==> config.mk <==
export PLATFORM = ihp-sg13g2
export DESIGN_NAME = mem_port_arbiter_flat
export DESIGN_NICKNAME = d
export VERILOG_FILES = /design/src/rtl/mem_port_arbiter_if.sv /design/src/rtl/mem_port_arbiter.sv /design/src/flat_wrapper.sv
export SDC_FILE = /design/constraint.sdc
export NUM_CORES = 1
export LEC_CHECK = 0
export BUFFER_PORTS_ARGS = -buffer_cell sg13g2_buf_2
export CAP_MARGIN = 0
export CORE_MARGIN = 20
export CORE_UTILIZATION = 49
export DETAILED_ROUTE_END_ITERATION = 7
export GPL_TIMING_DRIVEN = 0
export HOLD_SLACK_MARGIN = 0.03
export PLACE_DENSITY = 0.83
export SKIP_LAST_GASP = 1
export SYNTH_ARGS = -nofsm -noshare
export SYNTH_HDL_FRONTEND = slang
export SYNTH_SLANG_ARGS = --single-unit
==> constraint.sdc <==
create_clock -name clk -period 3.4 [get_ports clk]
set_clock_uncertainty 0.15 [all_clocks]
set_input_delay 0.17 -clock clk [delete_from_list [all_inputs] [get_ports clk]]
set_output_delay 0.17 -clock clk [all_outputs]
set_load 0.005 [all_outputs]
==> src/rtl/mem_port_arbiter_if.sv <==
// Bundle for the memory-port arbiter: fetch and load/store requesters on one
// side, the shared external memory port on the other.
//   slave  : arbiter view (takes requests and mem_ack/mem_rdata, drives the rest)
//   master : environment view (drives requests and memory responses)
interface mem_port_arbiter_if #(
    parameter int ADDR_W = 32,
    parameter int DATA_W = 32
);
    localparam int BE_W = DATA_W / 8;

    logic              if_req;
    logic [ADDR_W-1:0] if_addr;
    logic              if_gnt;
    logic              if_rvalid;
    logic [DATA_W-1:0] if_rdata;

    logic              dm_req;
    logic              dm_we;
    logic [ADDR_W-1:0] dm_addr;
    logic [DATA_W-1:0] dm_wdata;
    logic [BE_W-1:0]   dm_be;
    logic              dm_gnt;
    logic              dm_rvalid;
    logic [DATA_W-1:0] dm_rdata;

    logic              mem_req;
    logic              mem_we;
    logic [ADDR_W-1:0] mem_addr;
    logic [DATA_W-1:0] mem_wdata;
    logic [BE_W-1:0]   mem_be;
    logic              mem_ack;
    logic [DATA_W-1:0] mem_rdata;

    modport slave (
        input  if_req, if_addr,
        output if_gnt, if_rvalid, if_rdata,
        input  dm_req, dm_we, dm_addr, dm_wdata, dm_be,
        output dm_gnt, dm_rvalid, dm_rdata,
        output mem_req, mem_we, mem_addr, mem_wdata, mem_be,
        input  mem_ack, mem_rdata
    );

    modport master (
        output if_req, if_addr,
        input  if_gnt, if_rvalid, if_rdata,
        output dm_req, dm_we, dm_addr, dm_wdata, dm_be,
        input  dm_gnt, dm_rvalid, dm_rdata,
        input  mem_req, mem_we, mem_addr, mem_wdata, mem_be,
        output mem_ack, mem_rdata
    );
endinterface

==> src/rtl/mem_port_arbiter.sv <==
// Shares one memory port between instruction fetch (IF) and load/store (DM);
// one transaction in flight, DM preferred. Ports: clk, rst (async, active-high),
// bus (mem_port_arbiter_if.slave). Optional macro ARB_STARVE_EN lets IF win
// after MAX_DM_STREAK back-to-back DM grants taken while IF was waiting.
module mem_port_arbiter #(
    parameter int ADDR_W = 32,
    parameter int DATA_W = 32
`ifdef ARB_STARVE_EN
    ,
    parameter int MAX_DM_STREAK = 4
`endif
) (
    input logic                 clk,
    input logic                 rst,
    mem_port_arbiter_if.slave   bus
);
    localparam int BE_W = DATA_W / 8;

    typedef enum logic [1:0] {
        IDLE,
        BUSY_IF,
        BUSY_DM
    } state_e;

    state_e            state_q;
    logic              mem_req_q;
    logic              mem_we_q;
    logic [ADDR_W-1:0] mem_addr_q;
    logic [DATA_W-1:0] mem_wdata_q;
    logic [BE_W-1:0]   mem_be_q;
    logic              if_rvalid_q;
    logic              dm_rvalid_q;
    logic [DATA_W-1:0] if_rdata_q;
    logic [DATA_W-1:0] dm_rdata_q;

    logic idle;
    logic force_if;
    logic pick_dm;
    logic pick_if;

    assign idle    = (state_q == IDLE);
    // Grants are combinational so a request is accepted in its first cycle.
    assign pick_dm = idle && bus.dm_req && !force_if;
    assign pick_if = idle && bus.if_req && !pick_dm;

`ifdef ARB_STARVE_EN
    localparam int SW = (MAX_DM_STREAK < 1) ? 1 : $clog2(MAX_DM_STREAK + 1);

    logic [SW-1:0] streak_q;
    logic [SW-1:0] streak_d;

    assign force_if = bus.if_req && bus.dm_req &&
                      (streak_q == SW'(MAX_DM_STREAK));

    // Counts DM grants that made a waiting fetch wait longer; saturates.
    always_comb begin
        streak_d = streak_q;
        if (pick_dm) begin
            if (!bus.if_req)
                streak_d = '0;
            else if (streak_q != SW'(MAX_DM_STREAK))
                streak_d = streak_q + 1'b1;
        end else if (pick_if) begin
            streak_d = '0;
        end
    end

    always_ff @(posedge clk or posedge rst) begin
        if (rst)
            streak_q <= '0;
        else
            streak_q <= streak_d;
    end
`else
    assign force_if = 1'b0;
`endif

    always_ff @(posedge clk or posedge rst) begin
        if (rst) begin
            state_q     <= IDLE;
            mem_req_q   <= 1'b0;
            mem_we_q    <= 1'b0;
            mem_addr_q  <= '0;
            mem_wdata_q <= '0;
            mem_be_q    <= '0;
            if_rvalid_q <= 1'b0;
            dm_rvalid_q <= 1'b0;
            if_rdata_q  <= '0;
            dm_rdata_q  <= '0;
        end else begin
            if_rvalid_q <= 1'b0;
            dm_rvalid_q <= 1'b0;
            unique case (state_q)
                IDLE: begin
                    if (pick_dm) begin
                        state_q     <= BUSY_DM;
                        mem_req_q   <= 1'b1;
                        mem_we_q    <= bus.dm_we;
                        mem_addr_q  <= bus.dm_addr;
                        mem_wdata_q <= bus.dm_wdata;
                        mem_be_q    <= bus.dm_be;
                    end else if (pick_if) begin
                        state_q     <= BUSY_IF;
                        mem_req_q   <= 1'b1;
                        mem_we_q    <= 1'b0;
                        mem_addr_q  <= bus.if_addr;
                        mem_wdata_q <= '0;
                        mem_be_q    <= '1;
                    end
                end
                BUSY_IF: begin
                    if (bus.mem_ack) begin
                        if_rdata_q  <= bus.mem_rdata;
                        if_rvalid_q <= 1'b1;
                        mem_req_q   <= 1'b0;
                        mem_we_q    <= 1'b0;
                        state_q     <= IDLE;
                    end
                end
                BUSY_DM: begin
                    if (bus.mem_ack) begin
                        // Stores complete without disturbing load data.
                        if (!mem_we_q)
                            dm_rdata_q <= bus.mem_rdata;
                        dm_rvalid_q <= 1'b1;
                        mem_req_q   <= 1'b0;
                        mem_we_q    <= 1'b0;
                        state_q     <= IDLE;
                    end
                end
                default: begin
                    state_q   <= IDLE;
                    mem_req_q <= 1'b0;
                end
            endcase
        end
    end

    assign bus.if_gnt    = pick_if;
    assign bus.dm_gnt    = pick_dm;
    assign bus.if_rvalid = if_rvalid_q;
    assign bus.dm_rvalid = dm_rvalid_q;
    assign bus.if_rdata  = if_rdata_q;
    assign bus.dm_rdata  = dm_rdata_q;
    assign bus.mem_req   = mem_req_q;
    assign bus.mem_we    = mem_we_q;
    assign bus.mem_addr  = mem_addr_q;
    assign bus.mem_wdata = mem_wdata_q;
    assign bus.mem_be    = mem_be_q;
endmodule

==> src/flat_wrapper.sv <==
// flat-port wrapper written by rule: the top's interface ports become plain ports
module mem_port_arbiter_flat 
#(
    parameter int ADDR_W = 32,
    parameter int DATA_W = 32

)
  (clk, rst, bus_if_req, bus_if_addr, bus_if_gnt, bus_if_rvalid, bus_if_rdata, bus_dm_req, bus_dm_we, bus_dm_addr, bus_dm_wdata, bus_dm_be, bus_dm_gnt, bus_dm_rvalid, bus_dm_rdata, bus_mem_req, bus_mem_we, bus_mem_addr, bus_mem_wdata, bus_mem_be, bus_mem_ack, bus_mem_rdata);
  mem_port_arbiter_if #(.ADDR_W(ADDR_W), .DATA_W(DATA_W)) bus_i ();
  input logic clk;
  input logic rst;
  input wire logic [$bits(bus_i.if_req)-1:0] bus_if_req;
  input wire logic [$bits(bus_i.if_addr)-1:0] bus_if_addr;
  output wire logic [$bits(bus_i.if_gnt)-1:0] bus_if_gnt;
  output wire logic [$bits(bus_i.if_rvalid)-1:0] bus_if_rvalid;
  output wire logic [$bits(bus_i.if_rdata)-1:0] bus_if_rdata;
  input wire logic [$bits(bus_i.dm_req)-1:0] bus_dm_req;
  input wire logic [$bits(bus_i.dm_we)-1:0] bus_dm_we;
  input wire logic [$bits(bus_i.dm_addr)-1:0] bus_dm_addr;
  input wire logic [$bits(bus_i.dm_wdata)-1:0] bus_dm_wdata;
  input wire logic [$bits(bus_i.dm_be)-1:0] bus_dm_be;
  output wire logic [$bits(bus_i.dm_gnt)-1:0] bus_dm_gnt;
  output wire logic [$bits(bus_i.dm_rvalid)-1:0] bus_dm_rvalid;
  output wire logic [$bits(bus_i.dm_rdata)-1:0] bus_dm_rdata;
  output wire logic [$bits(bus_i.mem_req)-1:0] bus_mem_req;
  output wire logic [$bits(bus_i.mem_we)-1:0] bus_mem_we;
  output wire logic [$bits(bus_i.mem_addr)-1:0] bus_mem_addr;
  output wire logic [$bits(bus_i.mem_wdata)-1:0] bus_mem_wdata;
  output wire logic [$bits(bus_i.mem_be)-1:0] bus_mem_be;
  input wire logic [$bits(bus_i.mem_ack)-1:0] bus_mem_ack;
  input wire logic [$bits(bus_i.mem_rdata)-1:0] bus_mem_rdata;
  assign bus_i.if_req = bus_if_req;
  assign bus_i.if_addr = bus_if_addr;
  assign bus_if_gnt = bus_i.if_gnt;
  assign bus_if_rvalid = bus_i.if_rvalid;
  assign bus_if_rdata = bus_i.if_rdata;
  assign bus_i.dm_req = bus_dm_req;
  assign bus_i.dm_we = bus_dm_we;
  assign bus_i.dm_addr = bus_dm_addr;
  assign bus_i.dm_wdata = bus_dm_wdata;
  assign bus_i.dm_be = bus_dm_be;
  assign bus_dm_gnt = bus_i.dm_gnt;
  assign bus_dm_rvalid = bus_i.dm_rvalid;
  assign bus_dm_rdata = bus_i.dm_rdata;
  assign bus_mem_req = bus_i.mem_req;
  assign bus_mem_we = bus_i.mem_we;
  assign bus_mem_addr = bus_i.mem_addr;
  assign bus_mem_wdata = bus_i.mem_wdata;
  assign bus_mem_be = bus_i.mem_be;
  assign bus_i.mem_ack = bus_mem_ack;
  assign bus_i.mem_rdata = bus_mem_rdata;
  mem_port_arbiter #(.ADDR_W(ADDR_W), .DATA_W(DATA_W)) u_core (.clk(clk), .rst(rst), .bus(bus_i));
endmodule
# Word-level counts from Yosys, hierarchy flattened
# Cells that the tools add are included.
[word_totals]
output_inout_bits = 138
ff_bits = 138
input_bits = 138
[classes]
n_bitwise = 1
mux = 20
n_reduce_logical = 13
n_eq_ne = 4
[op_table]
columns = ["op", "count"]
rows = [
  ["two-way mux 32 bit", 4],
  ["two-way mux 1 bit", 8],
  ["two-way mux 4 bit", 2],
  ["two-way mux 2 bit", 3],
  ["AND reduction 2 bit", 3],
  ["AND reduction 3 bit", 2],
  ["case mux 1 bit (2 select lines)", 2],
  ["case mux 2 bit (2 select lines)", 1],
  ["nonzero test 2 bit", 2],
  ["logical AND 1 bit", 3],
  ["!= test 3 bit (second input constant)", 1],
  ["== test 2 x 1 -> 1 bit (second input constant)", 1],
  ["== test 2 bit (second input constant)", 1],
  ["logical NOT 2 bit", 1],
  ["!= test 2 x 1 -> 1 bit (second input constant)", 1],
  ["OR reduction 2 bit", 1],
  ["logical NOT 1 bit", 1],
  ["NOT 1 bit", 1],
]

# Longest topological paths before layout
# Gate-level depths: netlist of run 1.
[depth]
word_depth = 7
mapped_depth = 7
depth_no_buf = 3

# Worst setup path before layout of run 1
# No wires, ideal clock.
[synth_timing]
path_kind = "reg2reg"
start = "reg u_core.state_q[1]"
end = "reg u_core.dm_rdata_q[0] (netlist: u_core.bus.dm_rdata[0])"
path_stages_with_launch = 6
path_buffers = 2
t_arrival_ns = 0.856
synth_period_minus_slack_ns = 1.128
required_time_ns = 3.128
path_slack_ns = 2.272
cell_sequence = "dfrbpq_1 > buf_16 > nand2_2 > nor3_2 > buf_8 > mux2_1"
[synth_via]
elab_chain_len = 2
[synth_lines]
columns = ["element", "line", "text"]
rows = [
  ["from (decl)", "mem_port_arbiter.sv:25", "state_e state_q;"],
  ["from (signal assigned)", "mem_port_arbiter.sv:80", "state_q <= IDLE;"],
  ["from (signal assigned)", "mem_port_arbiter.sv:96", "state_q <= BUSY_DM;"],
  ["from (signal assigned)", "mem_port_arbiter.sv:103", "state_q <= BUSY_IF;"],
  ["== test 2 bit", "mem_port_arbiter.sv:93", "unique case (state_q)"],
  ["AND reduction 3 bit (no source line)", "-", ""],
  ["to (signal assigned)", "mem_port_arbiter.sv:124", "dm_rdata_q <= bus.mem_rdata;"],
  ["to (decl)", "mem_port_arbiter.sv:34", "logic [DATA_W-1:0] dm_rdata_q;"],
]
# No other way between the ends.
# A chain may end at the register's enable or synchronous reset.

# Worst setup path after layout of run 1
[layout_timing]
start = "reg u_core.state_q[1]"
end = "reg u_core.mem_addr_q[31] (netlist: u_core.bus.mem_addr[31])"
[layout_via]
elab_chain_len = 6
[layout_lines]
columns = ["element", "line", "text"]
rows = [
  ["logical NOT 2 bit *", "mem_port_arbiter.sv:41, mem_port_arbiter.sv:93", ""],
  ["logical AND 1 bit", "mem_port_arbiter.sv:43", "assign pick_dm = idle && bus.dm_req && !force_if;"],
  ["logical NOT 1 bit", "mem_port_arbiter.sv:44", "assign pick_if = idle && bus.if_req && !pick_dm;"],
  ["logical AND 1 bit", "mem_port_arbiter.sv:44", ""],
  ["nonzero test 2 bit (no source line)", "-", ""],
  ["AND reduction 2 bit (no source line)", "-", ""],
  ["to (signal assigned)", "mem_port_arbiter.sv:99", "mem_addr_q <= bus.dm_addr;"],
  ["to (signal assigned)", "mem_port_arbiter.sv:106", "mem_addr_q <= bus.if_addr;"],
  ["to (decl)", "mem_port_arbiter.sv:28", "logic [ADDR_W-1:0] mem_addr_q;"],
]
# Mark *: on every way between the ends. The rest lies on a longest branch, timed or not.

==> metrics.yaml, run 1 <==
power:
  fin_total_pwr_w: 0.00736
  powerDensity_nw_per_um2: 427
  leakagePower_nw: 442
  vdd_drop_max_v: 0.00850
outcome:
  status: "finished, violations left"
  failed_checks: "fanout limit"
die:
  tap_cells: 0
  die-area_um2: 34800
  initial_core_util_pct: 50.2
  die_x_um: 187
  core_area_um2: 21000
  die_h_um: 187
  ios: 276
  rows: 38
critical_path:
  crit_slowest_cell: "dlygate4sd3_1"
  cp.arrival_ns: 2.03
  required_ns: 3.49
  r2r_cells: 9
  crit_top_cell: "dlygate4sd3_1"
  cpPeakStageDelay_ns: 0.41
  crit_fanout: 8
  cp-start-kind: "flip-flop"
  critical_path_class: "flip-flop to flip-flop"
  crit_chain: "buf_16 > buf_1 > or2_2 > buf_4 > buf_8 > nor3_1 > dlygate4sd3_1 > a221oi_1 > dlygate4sd3_1"
  end_kind: "flip-flop"
grt:
  grt_pass1_wl_um: 52800
  grt_pass1_vias: 6210
  antenna_found_initial: 0
  track_usage_pct: 14.0
  grt_max_degree: 17
  grt.overflow.total: 0
timing:
  layout_setup_ws_ns: 1.47
  final_hold_viol_count: 0
  maxSlewHeadroom_pct: 87.3
  finalMaxSlewViolations: 0
  min_period_ns: 1.93
  rsz0062_at_grt: "false"
  worst_pin_slew_ns: 0.319
  drv_fanout: 1
  fmax_mhz: 517
  setup_viol: 0
  period_share_pct: 56.8
min_path:
  hold_path_class: "input port to flip-flop"
  worstHoldPathCells: 4
finish:
  layout.nets: 1138
  layout-drive-gt1-share_pct: 36.0
  diodes: 0
  instances_no_fill: 1008
  areaGrowthSynthToFinish_pct: 63.7
job:
  maxCapViolCount: 0
detailed_routing:
  drc: 0
  drtIter0Drc: 505
  finalWirelength_um: 37100
  wire_per_inst_um: 36.9
  vias: 6244
  postRouteAntennaNets: 0
  drt_first_pass_iters: 4
  viasPerCell: 6.19
cts:
  clk_pin_slew_worst_paths_ns: 0.03
  clkLatencyLatePin_ns: 0.36
  htreeDepth: 5
  root_buffer: "buf_8"
  clockBufferDepth: 3
  cts_resized: 0
  numCtsBuffers: 49
  cts_sinks: 138
  tritoncts: "done"
yosys:
  synth_cell_types: 26
  syn_area_per_cell_um2: 21.9
  syn_area_um2: 10500
  yosys_warnings: 1
  synth_cells: 480
  synth.yosys.seq_area_share_pct: 64.3
  synth-seq-cells: 138
  syn-num-nets: 618
placed_design:
  pre_cts_ws_ns: 1.72
  place_congestion: 0.640
  dp_hpwl_um: 23300
  port_buffers: 274
  dp.cells: 812
[power by group]
group	internal, W	switching [W]
clock network	0.00140	0.000614
registers	0.00323	0.000297
logic	0.000966	0.000847
total	0.00560	0.00176
[registers in the layout, indices dropped and copies added, names as in the netlist]
| name | cells |
|---|---|
| u_core.bus.dm_rdata | 32 |
| u_core.bus.if_rvalid | 1 |
| u_core.bus.dm_rvalid | 1 |
| u_core.bus.mem_we | 1 |
| u_core.bus.if_rdata | 32 |
| u_core.state_q | 2 |
| u_core.bus.mem_req | 1 |
| u_core.bus.mem_addr | 32 |
| u_core.bus.mem_be | 4 |
| u_core.bus.mem_wdata | 32 |
[path summary, 6_finish.rpt]
| check | end | slack, ns | startpoint |
|---|---|---|---|
| setup / recovery | u_core.bus.mem_addr[31]$_DFFE_PP0P_ | 1.47 | u_core.state_q[1]$_DFFE_PP0P_ |
| hold / removal | u_core.bus.mem_be[3]$_DFFE_PP0P_ | 0.08 | bus_dm_req |
| setup reg to reg | u_core.bus.mem_addr[31]$_DFFE_PP0P_ | 1.47 | u_core.state_q[1]$_DFFE_PP0P_ |
| hold reg to reg | u_core.bus.mem_be[3]$_DFFE_PP0P_ | 0.14 | u_core.bus.mem_be[3]$_DFFE_PP0P_ |
| max in group asynchronous | u_core.bus.if_rdata[4]$_DFFE_PP0P_ | 2.29 | rst |
| min in group asynchronous | u_core.bus.dm_rdata[30]$_DFFE_PP0P_ | 0.19 | rst |
[routing by layer]
| metal | vias to the layer above | routed length (µm) | track usage [%] |
|---|---|---|---|
| Metal4 | 4 | 3130 | 1.99 |
| Metal1 | 2851 | - | - |
| Metal5 | - | 13 | 0 |
| Metal3 | 412 | 15200 | 19.6 |
| Metal2 | 2977 | 18800 | 36.7 |
[cells in the final DEF (no fill, tap or decap)]
cell,n
buf_2,292
dfrbpq_1,138
dlygate4sd3_1,137
o21ai_1,98
buf_1,65
mux2_1,62
inv_1,55
buf_8,40
a22oi_1,35
nand3_1,34
buf_16,17
buf_4,6
nand2b_1,4
nor2b_1,4
nor2_2,3
nor2_1,3
a21oi_1,2
nand2_1,2
nor3_1,2
mux2_2,2
or2_2,1
and2_1,1
nand2_2,1
or2_1,1
a221oi_1,1
nand3b_1,1
nor3_2,1
[area by class of cell]
class / instances / area [µm²]
Sequential cell: 138 / 6760
Inverter: 45 / 245
Timing Repair Buffer: 469 / 5140
Fill cell: 649 / 3740
Clock inverter: 10 / 54.4
Clock buffer: 49 / 1500
Buffer: 39 / 512
Multi-Input combinational cell: 258 / 3000
[metrics by stage]
| step | hold slack, ns | cell area, µm² | setup TNS [ns] | util [%] |
|---|---|---|---|---|
| detailed placement | 0.130 | 13400 | 0 | 64.1 |
| CTS | 0.0569 | 17200 | 0 | 82.2 |
| finish | 0.0823 | 17200 | 0 | 82.2 |
| global placement | 0.126 | 13000 | -25.49 | 62.1 |
| floorplan | 0.111 | 10500 | 0 | - |
| global route | 0.0767 | 17200 | 0 | 82.2 |
[cell usage after synthesis]
master      n  area [µm²]
buf_8       7         165
nor2b_1     4        36.3
buf_4       6        87.1
mux2_1     62        1120
nand2b_1    4        36.3
a221oi_1    1        14.5
dfrbpq_1  138        6760
nand2_1     2        14.5
nor3_2      1        16.3
nor3_1      2        18.1
or2_1       1        9.07
inv_1      45         245
o21ai_1    98         889
nand3b_1    1        12.7
nor2_2      3        32.7
buf_16      1        45.4
buf_2      18         163
nor2_1      3        21.8
nand2_2     1        10.9
a22oi_1    35         380
and2_1      1        9.07
or2_2       1        10.9
nand3_1    34         308
mux2_2      2        39.9
buf_1       7        50.8
a21oi_1     2        18.1
[repair_timing]
item / CTS / global route
setup buffers: 0 / 0
setup endpoints to repair: 0 / 0
hold buffers: 137 / 0
hold endpoints to repair: 137 / 0
[worst max-delay path, delay by kind of cell (launching register included)]
kind	cells	cell delay, ns
flip-flops	1	0.20
AND/OR/NAND/NOR	2	0.25
buffers and inverters	6	1.18
AO/OA/AOI/OAI	1	0.04
[kinds of logic (layout without fill, tap and decap cells)]
| logic type | Yosys count | after routing | share of synthesized area [%] |
|---|---|---|---|
| AOI/OAI and AO/OA | 136 | 136 | 12.4 |
| muxes | 64 | 64 | 11.1 |
| DFF | 138 | 138 | 64.3 |
| and+or+nand+nor | 58 | 58 | 5.10 |
| buffers and inverters | 84 | 612 | 7.19 |
Note: power is estimated with default switching activity, not from simulation.
==> inputs of run 2 (changes only) <==
--- a/config.mk
+++ b/config.mk
@@ -5,14 +5,15 @@
 export SDC_FILE = /design/constraint.sdc
 export NUM_CORES = 1
 export LEC_CHECK = 0
+export ABC_AREA = 1
 export BUFFER_PORTS_ARGS = -buffer_cell sg13g2_buf_2
 export CAP_MARGIN = 0
 export CORE_MARGIN = 20
-export CORE_UTILIZATION = 49
+export CORE_UTILIZATION = 44
 export DETAILED_ROUTE_END_ITERATION = 7
 export GPL_TIMING_DRIVEN = 0
 export HOLD_SLACK_MARGIN = 0.03
-export PLACE_DENSITY = 0.83
+export PLACE_DENSITY = 0.77
 export SKIP_LAST_GASP = 1
 export SYNTH_ARGS = -nofsm -noshare
 export SYNTH_HDL_FRONTEND = slang
==> constraint.sdc (replaced) <==
create_clock -name clk -period 1.7 [get_ports clk]
set_clock_uncertainty 0.15 [all_clocks]
set_input_delay 0.085 -clock clk [delete_from_list [all_inputs] [get_ports clk]]
set_output_delay 0.085 -clock clk [all_outputs]
set_load 0.005 [all_outputs]
==> run 2 against run 1 <==
Net effect:
- the flow still finishes with violations (fanout limit)
- critical endpoint is now u_core.bus.mem_addr[7]$_DFFE_PP0P_
- largest power group unchanged
- critical path type unchanged
- sequential power is 99% higher
- utilization is 9.2 points lower
- clock power is 99% higher
- via count is 7.1% higher
- synthesized cell count is 39% higher
- combinational power is 140% higher
- hold slack better by 0.035 ns
- final area is 3.7% higher
==> metrics.yaml, run 2 <==
cts:
  root_buffer: "buf_8"
  tritoncts: "done"
  numCtsBuffers: 49  # unchanged
  htreeDepth: 5  # unchanged
  clk_pin_slew_worst_paths_ns: 0.03  # about the same
  clockBufferDepth: 3  # unchanged
  cts_sinks: 138  # unchanged
  clkLatencyLatePin_ns: 0.36  # about the same
placed_design:
  dp.cells: 1000  # +23%
  port_buffers: 275  # +0.36%
  dpl-instance-area_um2: 13900  # +3.9%
  place_congestion: 0.624  # -2.5%
  dp_hpwl_um: 23500  # +1.1%
die:
  initial_core_util_pct: 45.0  # -5.2 points
  die_x_um: 198  # +6.3%
  die_h_um: 198  # +6.3%
  ios: 276  # unchanged
  core_area_um2: 24500  # +17%
  tap_cells: 0  # unchanged
  rows: 41  # +7.9%
  die-area_um2: 39300  # +13%
yosys:
  synth_area_leaders: "dfrbpq_1 61%, nand2_1 15%, o21ai_1 11%"
  yosysMostFrequentCell: "nand2_1"
  synth-seq-cells: 138  # unchanged
  syn_area_um2: 11000  # +4.8%
  syn-num-nets: 804  # +30%
  synth_cell_types: 17  # -35%
  syn_area_per_cell_um2: 16.6  # -24%
  synthTopCellsByCount: "226 x nand2_1, 138 x dfrbpq_1, 128 x o21ai_1"
  yosys.area.top_type_share_pct: 61.3  # -2.9 points
  yosys_warnings: 1  # unchanged
  synth_cells: 666  # +39%
  synth_top_area_cell: "dfrbpq_1"
  synth_ff_type: "dfrbpq_1"
  synth.yosys.seq_area_share_pct: 61.3  # -2.9 points
finish:
  diodes: 0  # unchanged
  stdcell_area_um2: 17900  # +3.7%
  layout-drive-gt1-share_pct: 31.6  # -4.4 points
  layout_commonest_cell: "buf_2"
  areaGrowthSynthToFinish_pct: 62.0
  layout.nets: 1332  # +17%
  num-fill-cells: 982  # +51%
  instances_no_fill: 1202  # +19%
  layout_common_cells: "294 x buf_2, 226 x nand2_1, 142 x dlygate4sd3_1"
critical_path:
  rrSetupSlack_ns: 0.07  # -1.40 ns
  required_ns: 1.80  # -1.69 ns
  r2r_cells: 10  # +1
  regToRegEndpoint: "u_core.bus.mem_addr[7]$_DFFE_PP0P_"
  cp.arrival_ns: 1.73  # -0.30 ns
  reg2reg_from: "u_core.state_q[0]$_DFFE_PP0P_"
  crit_fanout: 8  # unchanged
  end_kind: "flip-flop"
  cp-start-kind: "flip-flop"
  critical_path_class: "flip-flop to flip-flop"
min_path:
  min_from: "bus_dm_wdata[22]"
  hold_path_class: "input port to flip-flop"
  min_delay_worst_endpoint: "u_core.bus.mem_wdata[22]$_DFFE_PP0P_"
  worstHoldPathCells: 4  # unchanged
timing:
  tns_ns: 0  # unchanged
  maxSlewHeadroom_pct: 90.1  # +2.8 points
  period_share_pct: 96.2  # +39 points
  final_hold_viol_count: 0  # unchanged
  finalMaxSlewViolations: 0  # unchanged
  timing.hold.ws_ns: 0.118  # +0.0354 ns
  rsz0062_at_grt: "false"
  setup_viol: 0  # unchanged
  drv_fanout: 1  # unchanged
  fmax_mhz: 612  # +18%
  min_period_ns: 1.63  # -0.298 ns
  worst_pin_slew_ns: 0.249  # -0.0704 ns
detailed_routing:
  postRouteAntennaNets: 0  # unchanged
  finalWirelength_um: 35900  # -3.3%
  drtIter0Drc: 413  # -18%
  drc: 0  # unchanged
  dr_wl_metal3_um: 14800  # -2.4%
  vias: 6689  # +7.1%
  viasPerCell: 5.56  # -10%
  drt_first_pass_iters: 4  # unchanged
  wire_per_inst_um: 29.9  # -19%
  wl_metal2_um: 18600  # -0.80%
  metal4WireLength_um: 2410  # -23%
grt:
  track_usage_pct: 12.1  # -1.9 points
  grt.overflow.total: 0  # unchanged
  antenna_found_initial: 0  # unchanged
  grt_max_degree: 17  # unchanged
  grt_pass1_wl_um: 52400  # -0.67%
  grt_pass1_vias: 6800  # +9.5%
power:
  powerDensity_nw_per_um2: 864  # +100%
  vdd_drop_max_v: 0.0259  # +200%
  leakagePower_nw: 612  # +38%
outcome:
  failed_checks: "fanout limit"
  status: "finished, violations left"
job:
  maxCapViolCount: 0  # unchanged
run 2: cell count changes in the layout (fill, tap and decap cells not counted), moves of 5 or more:
cell and delta:
nand2_1 +224, nand2_2 +10, a22oi_1 -31, mux2_1 -62, buf_1 -8, nand3_1 -30
inv_1 +65, o21ai_1 +30, dlygate4sd3_1 +5
run 2: final cells by class:
cell class	instances	area (µm²)	area share, %
Sequential cell	138	6760	37.9
Timing Repair Buffer	477	5260	29.5
Multi-Input combinational cell	378	3060	17.1
Clock buffer	49	1500	8.42
Inverter	113	631	3.54
Buffer	37	584	3.27
Clock inverter	10	54.4	0.305
run 2: metal layers:
layer   vias up  share of wire, %  global-route usage [%]
Metal4        4               6.7                    1.19
Metal5        -             0.025                       0
Metal2     3145                52                    31.7
Metal1     3221                 -                       -
Metal3      319                41                    17.3
run 2: how the worst max path moves through the flow:
stage / start / to / cells after the start
2_1_floorplan: rst / u_core.bus.dm_rdata[0]$_DFFE_PP0P_ / 1
3_3_place_gp: rst / u_core.bus.dm_rdata[21]$_DFFE_PP0P_ / 2
3_5_place_dp: u_core.state_q[0]$_DFFE_PP0P_ / u_core.bus.mem_wdata[2]$_DFFE_PP0P_ / 8
4_1_cts: u_core.state_q[0]$_DFFE_PP0P_ / u_core.bus.mem_addr[7]$_DFFE_PP0P_ / 10
5_1_grt: u_core.state_q[0]$_DFFE_PP0P_ / u_core.bus.mem_addr[25]$_DFFE_PP0P_ / 9
6_report: u_core.state_q[0]$_DFFE_PP0P_ / u_core.bus.mem_addr[7]$_DFFE_PP0P_ / 10
run 2: power by group:
| group | internal (W) | switching [W] |
|---|---|---|
| Clock | 0.00280 | 0.00121 |
| Sequential | 0.00647 | 0.000538 |
| Combinational | 0.00223 | 0.00217 |
run 2: worst max-delay path, cell delays in order (launching register included):
cell and delay, ns:
dfrbpq_1 0.23, nor2_2 0.07, nand2_1 0.04, buf_4 0.12
buf_2 0.11, buf_2 0.14, nand2_1 0.10, o21ai_1 0.07
dlygate4sd3_1 0.41, nand2_1 0.05, nand2_1 0.03
run 2: stage by stage:
| stage | util [%] | worst slack (ns) | total power (W) |
|---|---|---|---|
| floorplan | - | 0.0530 | 0.00874 |
| global placement | 55.2 | -0.482 | 0.0105 |
| detailed placement | 57.0 | 0.195 | 0.0108 |
| CTS | 72.8 | 0.0581 | 0.0152 |
| global route | 72.9 | 0.00459 | 0.0161 |
| finish | 72.9 | 0.0652 | 0.0154 |
run 2: timing repair:
action	in CTS	in global routing
endpoints found under the setup margin	0	29
setup buffers	0	1
endpoints found under the hold margin	142	0
gates resized for setup	0	7
hold buffers	142	0
run 2: cells by family after synthesis:
kind of cell,Yosys count,synth area share [%]
DFF,138,61.3
buffers and inverters,150,11.0
and+or+nand+nor,246,16.7
AOI/OAI and AO/OA,132,10.9
==> inputs of run 3 (changes only) <==
==> constraint.sdc (replaced) <==
create_clock -name clk -period 1.7 [get_ports clk]
set_clock_uncertainty 0.15 [all_clocks]
set_input_delay 0.34 -clock clk [delete_from_list [all_inputs] [get_ports clk]]
set_output_delay 0.34 -clock clk [all_outputs]
set_load 0.005 [all_outputs]
==> run 3 against run 2 <==
Net effect:
- the flow still finishes with violations (fanout limit)
- via count fell by 9.3%
- critical path depth did not move
- total power fell by 3.0%
- combinational power fell by 10%
- utilization fell by 4.8 points
- critical path type is now input port to flip-flop
- critical endpoint is now u_core.bus.dm_rdata[20]$_DFFE_PP0P_
- die area did not move
- register-to-register slack improved by 0.13 ns
- cell count fell by 6.0%
- clock power barely moved
- routed wire length fell by 8.2%
==> metrics.yaml, run 3 (synthesis results as in run 2) <==
die:
  tap_cells: 0  # unchanged
  initial_core_util_pct: 45.0  # unchanged
  core_area_um2: 24500  # unchanged
  die_h_um: 198  # unchanged
  die-area_um2: 39300  # unchanged
  ios: 276  # unchanged
  die_x_um: 198  # unchanged
  rows: 41  # unchanged
grt:
  antenna_found_initial: 0  # unchanged
  grt_max_degree: 17  # unchanged
  track_usage_pct: 11.1  # -1.0 points
  grt.overflow.total: 0  # unchanged
  grt_pass1_wl_um: 48200  # -8.1%
  grt_pass1_vias: 6275  # -7.7%
timing:
  min_period_ns: 1.64  # +0.00769 ns
  period_share_pct: 96.6  # +0.45 points
  timing.hold.ws_ns: 0.0689  # -0.0488 ns
  fmax_mhz: 609  # -0.47%
  drv_fanout: 1  # unchanged
  finalMaxSlewViolations: 0  # unchanged
  final_hold_viol_count: 0  # unchanged
  worst_pin_slew_ns: 0.253  # +0.00441 ns
  layout_setup_ws_ns: 0.0576  # -0.00769 ns
  rsz0062_at_grt: "true"
  maxSlewHeadroom_pct: 89.9  # -0.18 points
  tns_ns: 0  # unchanged
  setup_viol: 0  # unchanged
placed_design:
  port_buffers: 275  # unchanged
  place_congestion: 0.614  # -1.6%
  dp_hpwl_um: 23300  # -0.99%
  pre_cts_ws_ns: -0.0132  # -0.208 ns
critical_path:
  cp-start-kind: "input port"
  end_kind: "flip-flop"
  critical_path_class: "input port to flip-flop"
  r2r_cells: 10  # unchanged
  crit_fanout: 8  # unchanged
  cp.arrival_ns: 1.70  # -0.03 ns
  cp_num_cells: 10  # unchanged
  crit_slowest_cell: "dlygate4sd3_1"
  critPathTopFamily: "buffers and inverters"
  crit_chain: "dlygate4sd3_1 > buf_2 > inv_1 > nor3_1 > nand2b_1 > buf_4 > buf_2 > buf_4 > buf_1 > o21ai_1"
  cpPeakStageDelay_ns: 0.36  # -0.05 ns
  required_ns: 1.76  # -0.04 ns
  worstSetupStartpoint: "bus_mem_ack"
  reg2reg_from: "u_core.state_q[1]$_DFFE_PP0P_"
  path_buf_inv: 7  # +3
min_path:
  worstHoldPathCells: 5  # +1
  min_from: "bus_if_addr[31]"
  hold_path_class: "input port to flip-flop"
finish:
  final_core_utilization_pct: 68.2  # -4.8 points
  layout_commonest_cell: "buf_2"
  layout-drive-gt1-share_pct: 33.6  # +2.0 points
  layout.nets: 1260  # -5.4%
  areaGrowthSynthToFinish_pct: 51.4
  layout_common_cells: "293 x buf_2, 226 x nand2_1, 136 x dfrbpq_1"
  diodes: 0  # unchanged
power:
  leakagePower_nw: 646  # +5.6%
  vdd_drop_max_v: 0.0207  # -20%
  p_sw_share_pct: 25.1  # -0.27 points
  p_comb_share_pct: 26.4  # -2.1 points
  powerDensity_nw_per_um2: 897  # +3.8%
  p_clk_share_pct: 26.8  # +0.8 points
  power_switching_w: 0.00376  # -4.0%
  p_int_w: 0.0112  # -2.6%
  pwr-share-seq_pct: 46.8  # +1.4 points
  fin_total_pwr_w: 0.0150  # -3.0%
detailed_routing:
  vias: 6067  # -9.3%
  viasPerCell: 5.37  # -3.5%
  wl_metal2_um: 17600  # -5.5%
  postRouteAntennaNets: 0  # unchanged
  metal4WireLength_um: 1370  # -43%
  drc: 0  # unchanged
  wire_per_inst_um: 29.2  # -2.4%
  drt_first_pass_iters: 4  # unchanged
  finalWirelength_um: 33000  # -8.2%
  top_layer: "Metal5"
  drtIter0Drc: 373  # -9.7%
  dr_wl_metal3_um: 14000  # -6.0%
cts:
  tritoncts: "done"
  numCtsBuffers: 49  # unchanged
  clockBufferDepth: 3  # unchanged
  root_buffer: "buf_8"
  clk_pin_slew_worst_paths_ns: 0.03  # about the same
  htreeDepth: 5  # unchanged
  cts_sinks: 138  # unchanged
  clkLatencyLatePin_ns: 0.36  # about the same
outcome:
  failed_checks: "fanout limit"
  status: "finished, violations left"
job:
  maxCapViolCount: 0  # unchanged
run 3: changes by cell type in the layout (fill, tap and decap cells not counted), moves of 2 or more:
cell           previous run  this run
dfrbpq_2                  0         2
inv_2                     2         0
inv_4                     0         2
dfrbpq_1                138       136
dlygate4sd3_1           142        71
run 3: repair_timing:
| item | CTS | global route |
|---|---|---|
| hold buffers | 71 | 0 |
| setup endpoints to repair | 1 | 11 |
| endpoints found under the hold margin | 101 | 0 |
| gates resized for setup | 4 | 4 |
| setup buffers | 1 | 0 |
| pin swaps | 1 | 0 |
run 3: path summary, 6_finish.rpt:
| check | to | slack (ns) |
|---|---|---|
| max | u_core.bus.dm_rdata[20]$_DFFE_PP0P_ | 0.06 |
| min | u_core.bus.mem_addr[31]$_DFFE_PP0P_ | 0.07 |
| max reg2reg | u_core.bus.mem_wdata[5]$_DFFE_PP0P_ | 0.20 |
| min reg2reg | u_core.bus.mem_wdata[11]$_DFFE_PP0P_ | 0.14 |
| max in group asynchronous | u_core.bus.dm_rdata[15]$_DFFE_PP0P_ | 0.36 |
| min in group asynchronous | u_core.bus.if_rdata[26]$_DFFE_PP0P_ | 0.37 |
run 3: area by class of cell:
type                    instances  area, µm²
plain buffers                  37        584
clock buffers                  49       1500
clock inverters                10       54.4
fillers                      1119       7790
inverters                     113        639
multi-input cells             378       3050
flip-flops and latches        138       6760
repair buffers                405       4100
run 3: metrics by stage:
stage | instance area, µm² | cells
2_1_floorplan | 11000 | 666
3_3_place_gp | 13500 | 941
3_5_place_dp | 13900 | 999
4_1_cts | 16700 | 1130
5_1_grt | 16700 | 1130
6_report | 16700 | 1130
run 3: metal layers:
layer   up-vias  track usage (%)
Metal5        -                0
Metal4        4            0.411
Metal3      180             16.4
Metal2     2803             29.0
Metal1     3080                -
run 3: power by group through the flow:
stage / Clock [W] / Sequential, W / Combinational [W]
finish: 0.00400 / 0.00701 / 0.00395
global route: 0.00419 / 0.00710 / 0.00435
CTS: 0.00401 / 0.00698 / 0.00391
detailed placement: 0 / 0.00697 / 0.00379
global placement: 0 / 0.00695 / 0.00354
floorplan: 0 / 0.00695 / 0.00178
run 3: tightest hold or removal path: stages:
cell	delay, ns
buf_2	0.06
nand2_1	0.04
o21ai_1	0.04
nand2_1	0.03
nand2_1	0.04
